### src/rtl/array_rf_sched.sv
// Refresh scheduler: interval ticker, postponed-refresh debt counter and a
// request/start/wait handshake toward the array arbiter and refresh sequencer.
module array_rf_sched #(
    parameter int TREFI_WIDTH = 16,
    parameter int DEBT_MAX    = 8,
    parameter int URGENT_TH   = 6
) (
    input  logic                   clk,
    input  logic                   rst,
    input  logic                   rf_en,
    input  logic [TREFI_WIDTH-1:0] array_tREFI,
    output logic                   rf_req,
    input  logic                   rf_gnt,
    output logic                   rf_urgent,
    output logic                   array_rf_start,
    input  logic                   array_rf_done,
    output logic                   rf_busy,
    output logic [3:0]             rf_debt,
    output logic                   rf_overflow
);

    typedef enum logic [1:0] {
        ST_IDLE  = 2'd0,
        ST_REQ   = 2'd1,
        ST_START = 2'd2,
        ST_WAIT  = 2'd3
    } state_t;

    localparam logic [TREFI_WIDTH-1:0] L_ONE      = TREFI_WIDTH'(1);
    localparam logic [TREFI_WIDTH-1:0] L_ZERO     = '0;
    localparam logic [3:0]             L_DEBT_MAX = 4'(DEBT_MAX);
    localparam logic [3:0]             L_URGENT   = 4'(URGENT_TH);

    state_t                 r_state;
    state_t                 w_state_nxt;
    logic [TREFI_WIDTH-1:0] r_cnt;
    logic [TREFI_WIDTH-1:0] w_reload;
    logic [3:0]             r_debt;
    logic [3:0]             w_debt_nxt;
    logic                   r_ovf;
    logic                   w_ovf_set;
    logic                   w_tick;
    logic                   w_done_acc;

    // A zero interval reloads to all-ones but never ticks.
    assign w_reload   = array_tREFI - L_ONE;
    assign w_tick     = rf_en && (r_cnt == L_ZERO) && (array_tREFI != L_ZERO);
    assign w_done_acc = (r_state == ST_WAIT) && array_rf_done;

    always_ff @(posedge clk or posedge rst) begin
        if (rst) begin
            r_cnt <= L_ZERO;
        end else if (!rf_en || (r_cnt == L_ZERO)) begin
            r_cnt <= w_reload;
        end else begin
            r_cnt <= r_cnt - L_ONE;
        end
    end

    always_comb begin
        w_debt_nxt = r_debt;
        w_ovf_set  = 1'b0;
        if (w_tick && !w_done_acc) begin
            if (r_debt == L_DEBT_MAX) begin
                w_ovf_set = 1'b1;
            end else begin
                w_debt_nxt = r_debt + 4'd1;
            end
        end else if (!w_tick && w_done_acc && (r_debt != 4'd0)) begin
            w_debt_nxt = r_debt - 4'd1;
        end
    end

    always_ff @(posedge clk or posedge rst) begin
        if (rst) begin
            r_debt <= 4'd0;
            r_ovf  <= 1'b0;
        end else begin
            r_debt <= w_debt_nxt;
            r_ovf  <= r_ovf | w_ovf_set;
        end
    end

    always_ff @(posedge clk or posedge rst) begin
        if (rst) begin
            r_state <= ST_IDLE;
        end else begin
            r_state <= w_state_nxt;
        end
    end

    // Dropping rf_en only abandons a pending request; a started sequence runs to done.
    always_comb begin
        w_state_nxt = r_state;
        case (r_state)
            ST_IDLE:  if (rf_en && (r_debt != 4'd0)) w_state_nxt = ST_REQ;
            ST_REQ: begin
                if (!rf_en) begin
                    w_state_nxt = ST_IDLE;
                end else if (rf_gnt) begin
                    w_state_nxt = ST_START;
                end
            end
            ST_START: w_state_nxt = ST_WAIT;
            ST_WAIT:  if (array_rf_done) w_state_nxt = ST_IDLE;
            default:  w_state_nxt = ST_IDLE;
        endcase
    end

    assign rf_req         = (r_state == ST_REQ);
    assign array_rf_start = (r_state == ST_START);
    assign rf_busy        = (r_state == ST_START) || (r_state == ST_WAIT);
    assign rf_urgent      = (r_debt >= L_URGENT);
    assign rf_debt        = r_debt;
    assign rf_overflow    = r_ovf;

endmodule

### config.mk
export PLATFORM = ihp-sg13g2
export DESIGN_NAME = array_rf_sched
export DESIGN_NICKNAME = d
export VERILOG_FILES = /design/src/rtl/array_rf_sched.sv
export SDC_FILE = /design/constraint.sdc
export NUM_CORES = 1
export LEC_CHECK = 0
export BUFFER_PORTS_ARGS = -buffer_cell sg13g2_buf_1
export CAP_MARGIN = 5
export CORE_UTILIZATION = 57
export DETAILED_ROUTE_END_ITERATION = 6
export HOLD_SLACK_MARGIN = 0.08
export PLACE_DENSITY = 0.8
export SYNTH_ARGS = -nofsm -noshare
export SYNTH_HDL_FRONTEND = slang
export SYNTH_SLANG_ARGS = --single-unit
export TNS_END_PERCENT = 1
### constraint.sdc
create_clock -name clk -period 1.8 [get_ports clk]
set_input_delay 0.09 -clock clk [delete_from_list [all_inputs] [get_ports clk]]
set_output_delay 0.09 -clock clk [all_outputs]
set_load 0.05 [all_outputs]
==> flow_metrics.env, run 1 <==
export IMPL_ys_flop_type="dfrbpq_1"
export IMPL_grt_usage_pct=6.88
export IMPL_io_pins=30
export IMPL_placedCellCount=219
export IMPL_cts_resized=0
export IMPL_p_total_w=0.00153
export IMPL_vias_per_cell=6.37
export IMPL_ir_drop_v=0.00449
export IMPL_critPathKind="flip-flop to flip-flop"
export IMPL_synth_comb_area_leader="simple AND/OR/NAND/NOR gates"
export IMPL_cap_violations=0
export IMPL_gp_congestion=0.527
export IMPL_metal4RoutedLength_um=120
export IMPL_fillers=255
export IMPL_drc=0
export IMPL_clk_latency_ns=0.19
export IMPL_maxSlewHeadroom_pct=88.7
export IMPL_worst_path_buf_inv=0
export IMPL_yosysUniqueCellTypes=31
export IMPL_clock_path_buffers=2
export IMPL_num_rows=18
export IMPL_hold_buffers=0
export IMPL_first_pass_iters=4
export IMPL_antenna_cells=0
export IMPL_holdWs_ns=0.102
export IMPL_syn_area_per_cell_sq_um=15.3
export IMPL_cp_data_required_time_ns=1.88
export IMPL_hold_viol=0
export IMPL_metal2_length_mm=2.89
export IMPL_synth_warnings=1
export IMPL_leakagePower_nw=115
export IMPL_post_cts_setup_buffers=0
export IMPL_grt_max_degree=9
export IMPL_critPathTopFamily="simple AND/OR/NAND/NOR gates"
export IMPL_seqCellArea_sq_um=1130
export IMPL_drv_slew=0
export IMPL_worst_setup_path_end_kind="flip-flop"
export IMPL_nWellTaps=0
export IMPL_antenna_found_initial=0
export IMPL_synth_simple_area_share_pct=30.0
export IMPL_slowest_delay_ns=0.29
export IMPL_syn_area_sq_um=2860
export IMPL_period_needed_ns=1.51
export IMPL_path_max_fanout=5
export IMPL_cts_inserted_buffers=5
export IMPL_drv_fanout=0
export IMPL_die_h_um=106
export IMPL_grt_pass1_vias=1425
export IMPL_routed_wl_mm=5.09
export IMPL_root_buffer="buf_4"
export IMPL_drtIter0Drc=123
export IMPL_synth_compound_area_share_pct=13.6
export IMPL_synth_mux_area_share_pct=5.14
export IMPL_period_share_pct=83.6
export IMPL_synth_xor_xnor_area_share_pct=9.13
export IMPL_cts_tree="done"
export IMPL_syn_to_final_growth_pct=10.6
export IMPL_rsz0062_at_grt="no"
export IMPL_wl_metal3_mm=2.09
export IMPL_hp_class="primary input to flip-flop"
export IMPL_finalNetCount=247
export IMPL_final_antenna_net_count=0
export IMPL_cp_cell_sequence="nor4_2, and4_1, o21ai_1, nor3_1, mux2_1, nand2b_1"
export IMPL_worstMarginPinSlew_ns=0.284
export IMPL_ys_ff_latch=23
export IMPL_post_dp_hpwl_mm=4.16
export IMPL_yosysSeqAreaShare_pct=39.4
export IMPL_syn_inst=187
export IMPL_arrival_ns=1.59
export IMPL_wl_per_cell_um=22.6
export IMPL_synth_net_count=208
export IMPL_clock_skew_ns=0.00476
export IMPL_buffer_ports_inserted=29
export IMPL_fmax_ghz=0.664
export IMPL_grt_overflow_total=0
export IMPL_cp_start_kind="flip-flop"
export IMPL_core_area_sq_um=4800
export IMPL_cp_slowest_cell="nor4_2"
export IMPL_die_area_sq_um=11200
export IMPL_h_tree_depth=2
export IMPL_setup_violations=0
export IMPL_cts_sinks=23
export IMPL_tns_ns=0
export IMPL_instances_no_fill=225
export IMPL_multi_input_area_sq_um=1660
export IMPL_die_w_um=106
export IMPL_power_density_nw_per_um2=483
export IMPL_status="finished clean"
export IMPL_grt_pass1_wl_mm=8.42
export IMPL_vias=1433
export IMPL_drive_above_1_share_pct=6.22
export IMPL_start_util_pct=59.6
export IMPL_path_clk_slew_ns=0.05
==> cell families (layout without fill, tap and decap cells) <==
family,count (synthesis),count (layout)
mux,8,8
compound gates,39,39
xor+xnor,18,18
simple gates,88,88
flops,23,23
buf+inv,11,49
==> area by class of cell <==
type / instances / share of cell area (%)
multi-input combinational: 153 / 52.4
sequential: 23 / 35.6
timing repair buffer: 37 / 8.54
clock buffer: 5 / 2.29
inverter: 6 / 1.03
clock inverter: 1 / 0.172
==> placed cells by master (no fill, tap or decap) <==
cell	synthesis	final
buf_1	3	36
dfrbpq_1	23	23
nor2_1	18	18
o21ai_1	18	18
nand2_1	15	15
a21oi_1	10	10
xor2_1	10	10
nand2b_1	8	8
nor2b_1	8	8
xnor2_1	8	8
inv_1	6	7
nand3_1	7	7
a21o_1	7	7
mux2_1	7	7
nor4_2	6	6
nor3_1	6	6
and2_1	6	6
buf_4	1	5
nand4_1	3	3
a22oi_1	3	3
or2_1	2	2
or4_1	2	2
nor4_1	2	2
or4_2	1	1
and4_1	1	1
and3_1	1	1
nand3b_1	1	1
mux2_2	1	1
or3_1	1	1
a221oi_1	1	1
buf_2	1	1
==> through the flow <==
| step | worst slack, ns | cell area [sq um] | utilization (%) |
|---|---|---|---|
| global route | 0.201 | 3160 | 65.9 |
| floorplan | 0.514 | 2860 | - |
| CTS | 0.326 | 3160 | 65.9 |
| detailed placement | 0.320 | 3090 | 64.3 |
| finish | 0.295 | 3160 | 65.9 |
| global placement | 0.390 | 3090 | 64.3 |
==> path summary, 6_finish.rpt <==
kind | slack (ns) | from | end | cells after the start
setup / recovery | 0.29 | r_cnt[6]$_DFF_PP0_ | rf_debt[3]$_DFFE_PP0P_ | 6
min in group asynchronous | 0.13 | rst | r_cnt[15]$_DFF_PP0_ | 2
hold / removal | 0.10 | rf_gnt | r_state[1]$_DFFE_PP0P_ | 3
hold reg to reg | 0.31 | rf_overflow$_DFF_PP0_ | rf_overflow$_DFF_PP0_ | 1
max in group asynchronous | 1.36 | rst | r_cnt[5]$_DFF_PP0_ | 3
setup reg to reg | 0.29 | r_cnt[6]$_DFF_PP0_ | rf_debt[3]$_DFFE_PP0P_ | 6
==> registers in the layout, indices dropped and copies added, names as in the netlist <==
signal,count
r_state,2
r_cnt,16
rf_debt,4
rf_overflow,1
==> per-layer routing <==
metal | GRT usage (%) | share of wire [%] | vias to the layer above
Metal1 | - | - | 754
Metal2 | 18.3 | 57 | 656
Metal3 | 10.2 | 41 | 23
Metal4 | 0 | 2.4 | 0
Metal5 | 0 | 0 | -
==> report_power, final <==
group          internal (W)  switching (W)  total, W
clock network      0.000104       0.000110  0.000214
logic              0.000158       0.000265  0.000423
registers          0.000815      0.0000766  0.000891
==> tightest hold or removal path: cells and delay by family <==
family | cells | cell delay, ns
AOI/OAI and AO/OA | 1 | 0.06
and+or+nand+nor | 1 | 0.05
buffers and inverters | 1 | 0.06
==> synthesized netlist by cell type, drive strengths merged, types with 3 or more instances <==
| master | instances | area share, % |
|---|---|---|
| nor3 | 6 | 1.9 |
| nor2 | 18 | 4.6 |
| nand2 | 15 | 3.8 |
| o21ai | 18 | 5.7 |
| nand2b | 8 | 2.5 |
| dfrbpq | 23 | 39 |
| xnor2 | 8 | 4.1 |
| a21o | 7 | 3.1 |
| a22oi | 3 | 1.1 |
| nand4 | 3 | 1.1 |
| inv | 6 | 1.1 |
| nor2b | 8 | 2.5 |
| and2 | 6 | 1.9 |
| buf | 5 | 1.6 |
| nand3 | 7 | 2.2 |
| a21oi | 10 | 3.2 |
| or4 | 3 | 1.6 |
| nor4 | 8 | 5.3 |
| xor2 | 10 | 5.1 |
| mux2 | 8 | 5.1 |
Note: power is estimated with default switching activity, not from simulation.
==> run 2, diff against run 1 <==
CORE_UTILIZATION = 51   (was 57)
PLACE_DENSITY = 0.75   (was 0.8)
clock period = 1.23 ns   (was 1.8 ns; I/O delays follow)
==> run 2 against run 1 <==
  * The run now ends with setup timing unresolved
  * Total power is 54% higher
  * Global-route usage increased by 0.51 points
  * Final cell count grew 21%
  * Sequential share of layout area down 4.2 points
  * First-iteration DRC count decreased by 11%
  * Core utilization is 1.5 points higher
  * Critical path type unchanged
==> flow_metrics.env, run 2 (synthesis gave the netlist of run 1 again) <==
export IMPL_hold_viol=0
export IMPL_metal2_length_mm=3.54
export IMPL_seqPwrFrac_pct=55.0
export IMPL_drive_above_1_share_pct=11.7
export IMPL_wl_metal3_mm=2.38
export IMPL_utilization_pct=67.4
export IMPL_use_metal4_pct=0.679
export IMPL_netSwitchingPower_w=0.000712
export IMPL_cts_sinks=23
export IMPL_wl_per_cell_um=23.2
export IMPL_die_area_sq_um=12100
export IMPL_cap_violations=0
export IMPL_hp_class="primary input to flip-flop"
export IMPL_drv_slew=0
export IMPL_regMostFlops="r_cnt"
export IMPL_fmax_ghz=0.776
export IMPL_violations="setup timing"
export IMPL_layout_commonest_cell="buf_1"
export IMPL_h_tree_depth=2
export IMPL_arrival_ns=1.35
export IMPL_intPower_w=0.00163
export IMPL_post_dp_hpwl_mm=4.98
export IMPL_gr_max_usage_layer="Metal2"
export IMPL_root_buffer="buf_4"
export IMPL_grt_pass1_vias=1590
export IMPL_ir_drop_v=0.00779
export IMPL_final_antenna_net_count=0
export IMPL_die_w_um=110
export IMPL_grt_use_metal3_pct=9.62
export IMPL_nWellTaps=0
export IMPL_holdWs_ns=0.128
export IMPL_r2r_start="r_cnt[11]$_DFF_PP0_"
export IMPL_syn_to_final_growth_pct=25.9
export IMPL_period_needed_ns=1.29
export IMPL_p_total_w=0.00235
export IMPL_tns_ns=-0.232
export IMPL_power_density_nw_per_um2=651
export IMPL_core_area_sq_um=5340
export IMPL_cp_cell_sequence="nor4_2, and4_1, o21ai_1, buf_2, buf_1, nor4_2, a221oi_1, o21ai_1"
export IMPL_worst_setup_path_end_kind="flip-flop"
export IMPL_metal4RoutedLength_um=403
export IMPL_gp_congestion=0.493
export IMPL_fin_ws_ns=-0.0589
export IMPL_routed_wl_mm=6.32
export IMPL_antenna_found_initial=0
export IMPL_finalNetCount=293
export IMPL_p_sw_share_pct=30.3
export IMPL_rsz0062_at_grt="yes"
export IMPL_vias=1639
export IMPL_num_rows=19
export IMPL_grt_pass1_wl_mm=9.90
export IMPL_clock_skew_ns=0.00899
export IMPL_antenna_cells=0
export IMPL_period_share_pct=105
export IMPL_drc=0
export IMPL_maxSlewHeadroom_pct=87.1
export IMPL_slowest_delay_ns=0.21
export IMPL_fillers=275
export IMPL_instances_no_fill=273
export IMPL_drtIter0Drc=109
export IMPL_grt_usage_pct=7.39
export IMPL_grt_overflow_total=0
export IMPL_startpoint="r_cnt[11]$_DFF_PP0_"
export IMPL_die_h_um=110
export IMPL_setup_violations=8
export IMPL_path_clk_slew_ns=0.05
export IMPL_path_max_fanout=3
export IMPL_drv_fanout=0
export IMPL_cp_slowest_cell="and4_1"
export IMPL_vias_per_cell=6.00
export IMPL_io_pins=30
export IMPL_status="finished with violations"
export IMPL_largest_reg_flops=16
export IMPL_first_pass_iters=4
export IMPL_critPathKind="flip-flop to flip-flop"
export IMPL_hold_start="array_tREFI[3]"
export IMPL_clkPwrFrac_pct=14.6
export IMPL_worstMarginPinSlew_ns=0.325
export IMPL_cts_inserted_buffers=5
export IMPL_comb_power_share_pct=30.4
export IMPL_worst_path_buf_inv=2
export IMPL_cp_data_required_time_ns=1.29
export IMPL_final_cell_mix="75 x buf_1, 20 x dfrbpq_1, 18 x nor2_1, 18 x o21ai_1, 14 x nand2_1"
export IMPL_cp_start_kind="flip-flop"
export IMPL_leakagePower_nw=126
export IMPL_cts_tree="done"
export IMPL_buffer_ports_inserted=29
export IMPL_start_util_pct=53.5
export IMPL_placedCellCount=258
export IMPL_grt_max_degree=9
export IMPL_grt_use_metal2_pct=20.9
export IMPL_clock_path_buffers=2
export IMPL_critPathTopFamily="simple AND/OR/NAND/NOR gates"
export IMPL_clk_latency_ns=0.20
==> run 2: changes by cell type in the layout (fill, tap and decap cells not counted), moves of 2 or more <==
cell,previous run,this run
nor4_2,6,8
dfrbpq_1,23,20
buf_2,1,8
buf_1,36,75
dfrbpq_2,0,3
nor4_1,2,0
==> run 2: layout make-up <==
class | instances | area, sq um | share of cell area, %
clock inverter | 1 | 5.44 | 0.151
sequential | 23 | 1130 | 31.4
inverter | 6 | 32.7 | 0.906
clock buffer | 7 | 87.1 | 2.42
multi-input combinational | 153 | 1700 | 47.3
timing repair buffer | 83 | 642 | 17.8
==> run 2: worst paths after layout <==
kind	slack [ns]	to	cells after the start
setup / recovery	-0.06	rf_debt[1]$_DFFE_PP0P_	8
hold / removal	0.13	r_cnt[3]$_DFF_PP0_	3
setup reg to reg	-0.06	rf_debt[1]$_DFFE_PP0P_	8
hold reg to reg	0.31	rf_overflow$_DFF_PP0_	1
max in group asynchronous	0.74	r_cnt[4]$_DFF_PP0_	3
min in group asynchronous	0.17	r_cnt[13]$_DFF_PP0_	2
==> run 2: worst reg2reg max path, stage delays in order, from the launching register on <==
cell and delay, ns:
dfrbpq_2 0.20, nor4_2 0.18, and4_1 0.21, o21ai_1 0.08, buf_2 0.10, buf_1 0.10, nor4_2 0.14, a221oi_1 0.08
o21ai_1 0.06
==> run 2: routing by layer <==
metal / vias up / share of wire (%)
Metal5: - / 0
Metal4: 0 / 6.4
Metal3: 71 / 38
Metal2: 721 / 56
Metal1: 847 / -
==> run 2: power groups by stage <==
stage / Clock (W) / Combinational [W] / Sequential (W)
finish: 0.000342 / 0.000713 / 0.00129
global route: 0.000375 / 0.000772 / 0.00131
CTS: 0.000345 / 0.000703 / 0.00129
detailed placement: 0 / 0.000690 / 0.00130
global placement: 0 / 0.000664 / 0.00129
floorplan: 0 / 0.000369 / 0.00140
==> run 2: metrics by stage <==
stage | setup slack (ns) | cell area (sq um)
2_1_floorplan | -0.0433 | 2860
3_3_place_gp | -0.0137 | 3390
3_5_place_dp | -0.0788 | 3390
4_1_cts | -0.0295 | 3570
5_1_grt | -0.154 | 3600
6_report | -0.0589 | 3600
==> run 2: repair_timing <==
| action | 4_1_cts | 5_1_grt |
|---|---|---|
| resized for setup | 8 | 5 |
| setup buffers | 4 | 2 |
| pin swaps | 7 | 11 |
| endpoints found under the setup margin | 12 | 19 |
| endpoints found under the hold margin | 1 | 0 |
| hold buffers | 1 | 0 |
==> run 3, diff against run 2 <==
SKIP_CTS_REPAIR_TIMING = 1   (was not set)
==> run 3 against run 2 <==
  * The run still ends with setup timing unresolved
  * Sequential power about the same
  * Maximum frequency up 1.0%
  * Total power down 0.23%
  * Register-to-register slack about the same
  * Critical path type unchanged
  * Critical endpoint unchanged
  * Highest routed layer unchanged
==> flow_metrics.env, run 3 (synthesis gave the netlist of run 1 again) <==
export IMPL_worst_path_buf_inv=1
export IMPL_nWellTaps=0
export IMPL_routed_wl_mm=6.18
export IMPL_syn_to_final_growth_pct=24.9
export IMPL_drc=0
export IMPL_antenna_cells=0
export IMPL_cts_inserted_buffers=5
export IMPL_slowest_delay_ns=0.21
export IMPL_final_cell_mix="71 x buf_1, 18 x nor2_1, 18 x o21ai_1, 18 x dfrbpq_1, 15 x nand2_1"
export IMPL_layout_commonest_cell="buf_1"
export IMPL_wl_per_cell_um=22.8
export IMPL_ir_drop_v=0.00808
export IMPL_path_clk_slew_ns=0.04
export IMPL_crit_top_cell="o21ai_1"
export IMPL_antenna_found_initial=0
export IMPL_clkPwrFrac_pct=14.5
export IMPL_drive_above_1_share_pct=11.8
export IMPL_io_pins=30
export IMPL_vias=1619
export IMPL_pre_cts_slack_ns=-0.0788
export IMPL_multi_input_area_sq_um=1680
export IMPL_critPathKind="flip-flop to flip-flop"
export IMPL_rsz0062_at_grt="yes"
export IMPL_cap_violations=0
export IMPL_comb_power_share_pct=30.3
export IMPL_drv_fanout=0
export IMPL_status="finished with violations"
export IMPL_drv_slew=0
export IMPL_instances_no_fill=271
export IMPL_grt_usage_pct=7.21
export IMPL_clk_latency_ns=0.19
export IMPL_grt_overflow_total=0
export IMPL_grt_pass1_vias=1551
export IMPL_critPathTopFamily="simple AND/OR/NAND/NOR gates"
export IMPL_period_needed_ns=1.28
export IMPL_gp_congestion=0.493
export IMPL_die_w_um=110
export IMPL_cp_slowest_cell="and4_1"
export IMPL_num_rows=19
export IMPL_cp_cell_sequence="nor4_2, and4_1, o21ai_1, or2_1, buf_2, a221oi_1, o21ai_1"
export IMPL_grt_max_degree=9
export IMPL_core_area_sq_um=5340
export IMPL_clock_path_buffers=2
export IMPL_post_dp_hpwl_mm=4.98
export IMPL_clock_skew_ns=0.00871
export IMPL_fillers=281
export IMPL_arrival_ns=1.34
export IMPL_start_util_pct=53.5
export IMPL_largest_reg_flops=16
export IMPL_violations="setup timing"
export IMPL_path_max_fanout=5
export IMPL_drtIter0Drc=141
export IMPL_cts_sinks=23
export IMPL_seqCellArea_sq_um=1140
export IMPL_die_h_um=110
export IMPL_tns_ns=-0.181
export IMPL_seqPwrFrac_pct=55.3
export IMPL_maxSlewHeadroom_pct=86.3
export IMPL_netSwitchingPower_w=0.000705
export IMPL_p_sw_share_pct=30.1
export IMPL_cp_start_kind="flip-flop"
export IMPL_vias_per_cell=5.97
export IMPL_buffer_ports_inserted=29
export IMPL_hp_class="primary input to flip-flop"
export IMPL_final_antenna_net_count=0
export IMPL_worst_setup_path_end_kind="flip-flop"
export IMPL_hold_viol=0
export IMPL_cp_data_required_time_ns=1.29
export IMPL_intPower_w=0.00164
export IMPL_utilization_pct=66.9
export IMPL_power_density_nw_per_um2=655
export IMPL_die_area_sq_um=12100
export IMPL_period_share_pct=104
export IMPL_leakagePower_nw=128
export IMPL_first_pass_iters=4
export IMPL_fin_ws_ns=-0.0461
export IMPL_h_tree_depth=2
export IMPL_setup_violations=9
export IMPL_holdWs_ns=0.128
export IMPL_fmax_ghz=0.784
export IMPL_regMostFlops="r_cnt"
export IMPL_finalNetCount=291
export IMPL_placedCellCount=258
export IMPL_cts_tree="done"
export IMPL_grt_pass1_wl_mm=9.63
export IMPL_worstMarginPinSlew_ns=0.344
export IMPL_root_buffer="buf_4"
## run 3: cell count changes in the layout (fill, tap and decap cells not counted)
cell / before / now
a21oi_1: 9 / 10
dfrbpq_2: 3 / 5
nor2b_1: 7 / 8
dfrbpq_1: 20 / 18
buf_1: 75 / 71
nor2b_2: 1 / 0
nor4_1: 0 / 1
buf_2: 8 / 10
nand2_2: 1 / 0
nand2_1: 14 / 15
nor4_2: 8 / 7
a21oi_2: 1 / 0
## run 3: layout make-up
cell class              count  share of cell area (%)
clock buffers               7                    2.44
inverters                   6                   0.914
clock inverters             1                   0.152
flip-flops and latches     23                    31.8
multi-input cells         153                    47.0
repair buffers             81                    17.7
## run 3: through the flow
step | power [W] | cell area (sq um)
5_1_grt | 0.00245 | 3570
6_report | 0.00234 | 3570
2_1_floorplan | 0.00177 | 2860
4_1_cts | 0.00233 | 3490
3_5_place_dp | 0.00199 | 3390
3_3_place_gp | 0.00195 | 3390
## run 3: path summary, 6_finish.rpt
| kind | start | depth (start not counted) | endpoint | slack [ns] |
|---|---|---|---|---|
| max | r_cnt[10]$_DFF_PP0_ | 7 | rf_debt[1]$_DFFE_PP0P_ | -0.05 |
| min | array_tREFI[10] | 3 | r_cnt[10]$_DFF_PP0_ | 0.13 |
| max reg2reg | r_cnt[10]$_DFF_PP0_ | 7 | rf_debt[1]$_DFFE_PP0P_ | -0.05 |
| min reg2reg | rf_overflow$_DFF_PP0_ | 1 | rf_overflow$_DFF_PP0_ | 0.31 |
| max in group asynchronous | rst | 3 | r_cnt[0]$_DFF_PP0_ | 0.73 |
| min in group asynchronous | rst | 2 | r_cnt[13]$_DFF_PP0_ | 0.17 |
## run 3: worst reg2reg max path, stage delays in order, from the launching register on
cell and delay (ns):
dfrbpq_2 0.19, nor4_2 0.18, and4_1 0.21, o21ai_1 0.08, or2_1 0.12, buf_2 0.10, a221oi_1 0.19, o21ai_1 0.08
## run 3: power groups by stage
stage / Sequential [W] / Clock [W] / Combinational (W)
final: 0.00129 / 0.000339 / 0.000708
after global routing: 0.00131 / 0.000374 / 0.000767
after CTS: 0.00129 / 0.000345 / 0.000695
after detailed placement: 0.00130 / 0 / 0.000690
after global placement: 0.00129 / 0 / 0.000664
after floorplan: 0.00140 / 0 / 0.000369
## run 3: metal layers
| metal | wire [um] | GRT usage (%) | part of all wire [%] |
|---|---|---|---|
| Metal2 | 3460 | 20.6 | 56 |
| Metal3 | 2340 | 9.44 | 38 |
| Metal4 | 384 | 0.360 | 6.2 |
| Metal5 | 0 | 0 | 0 |
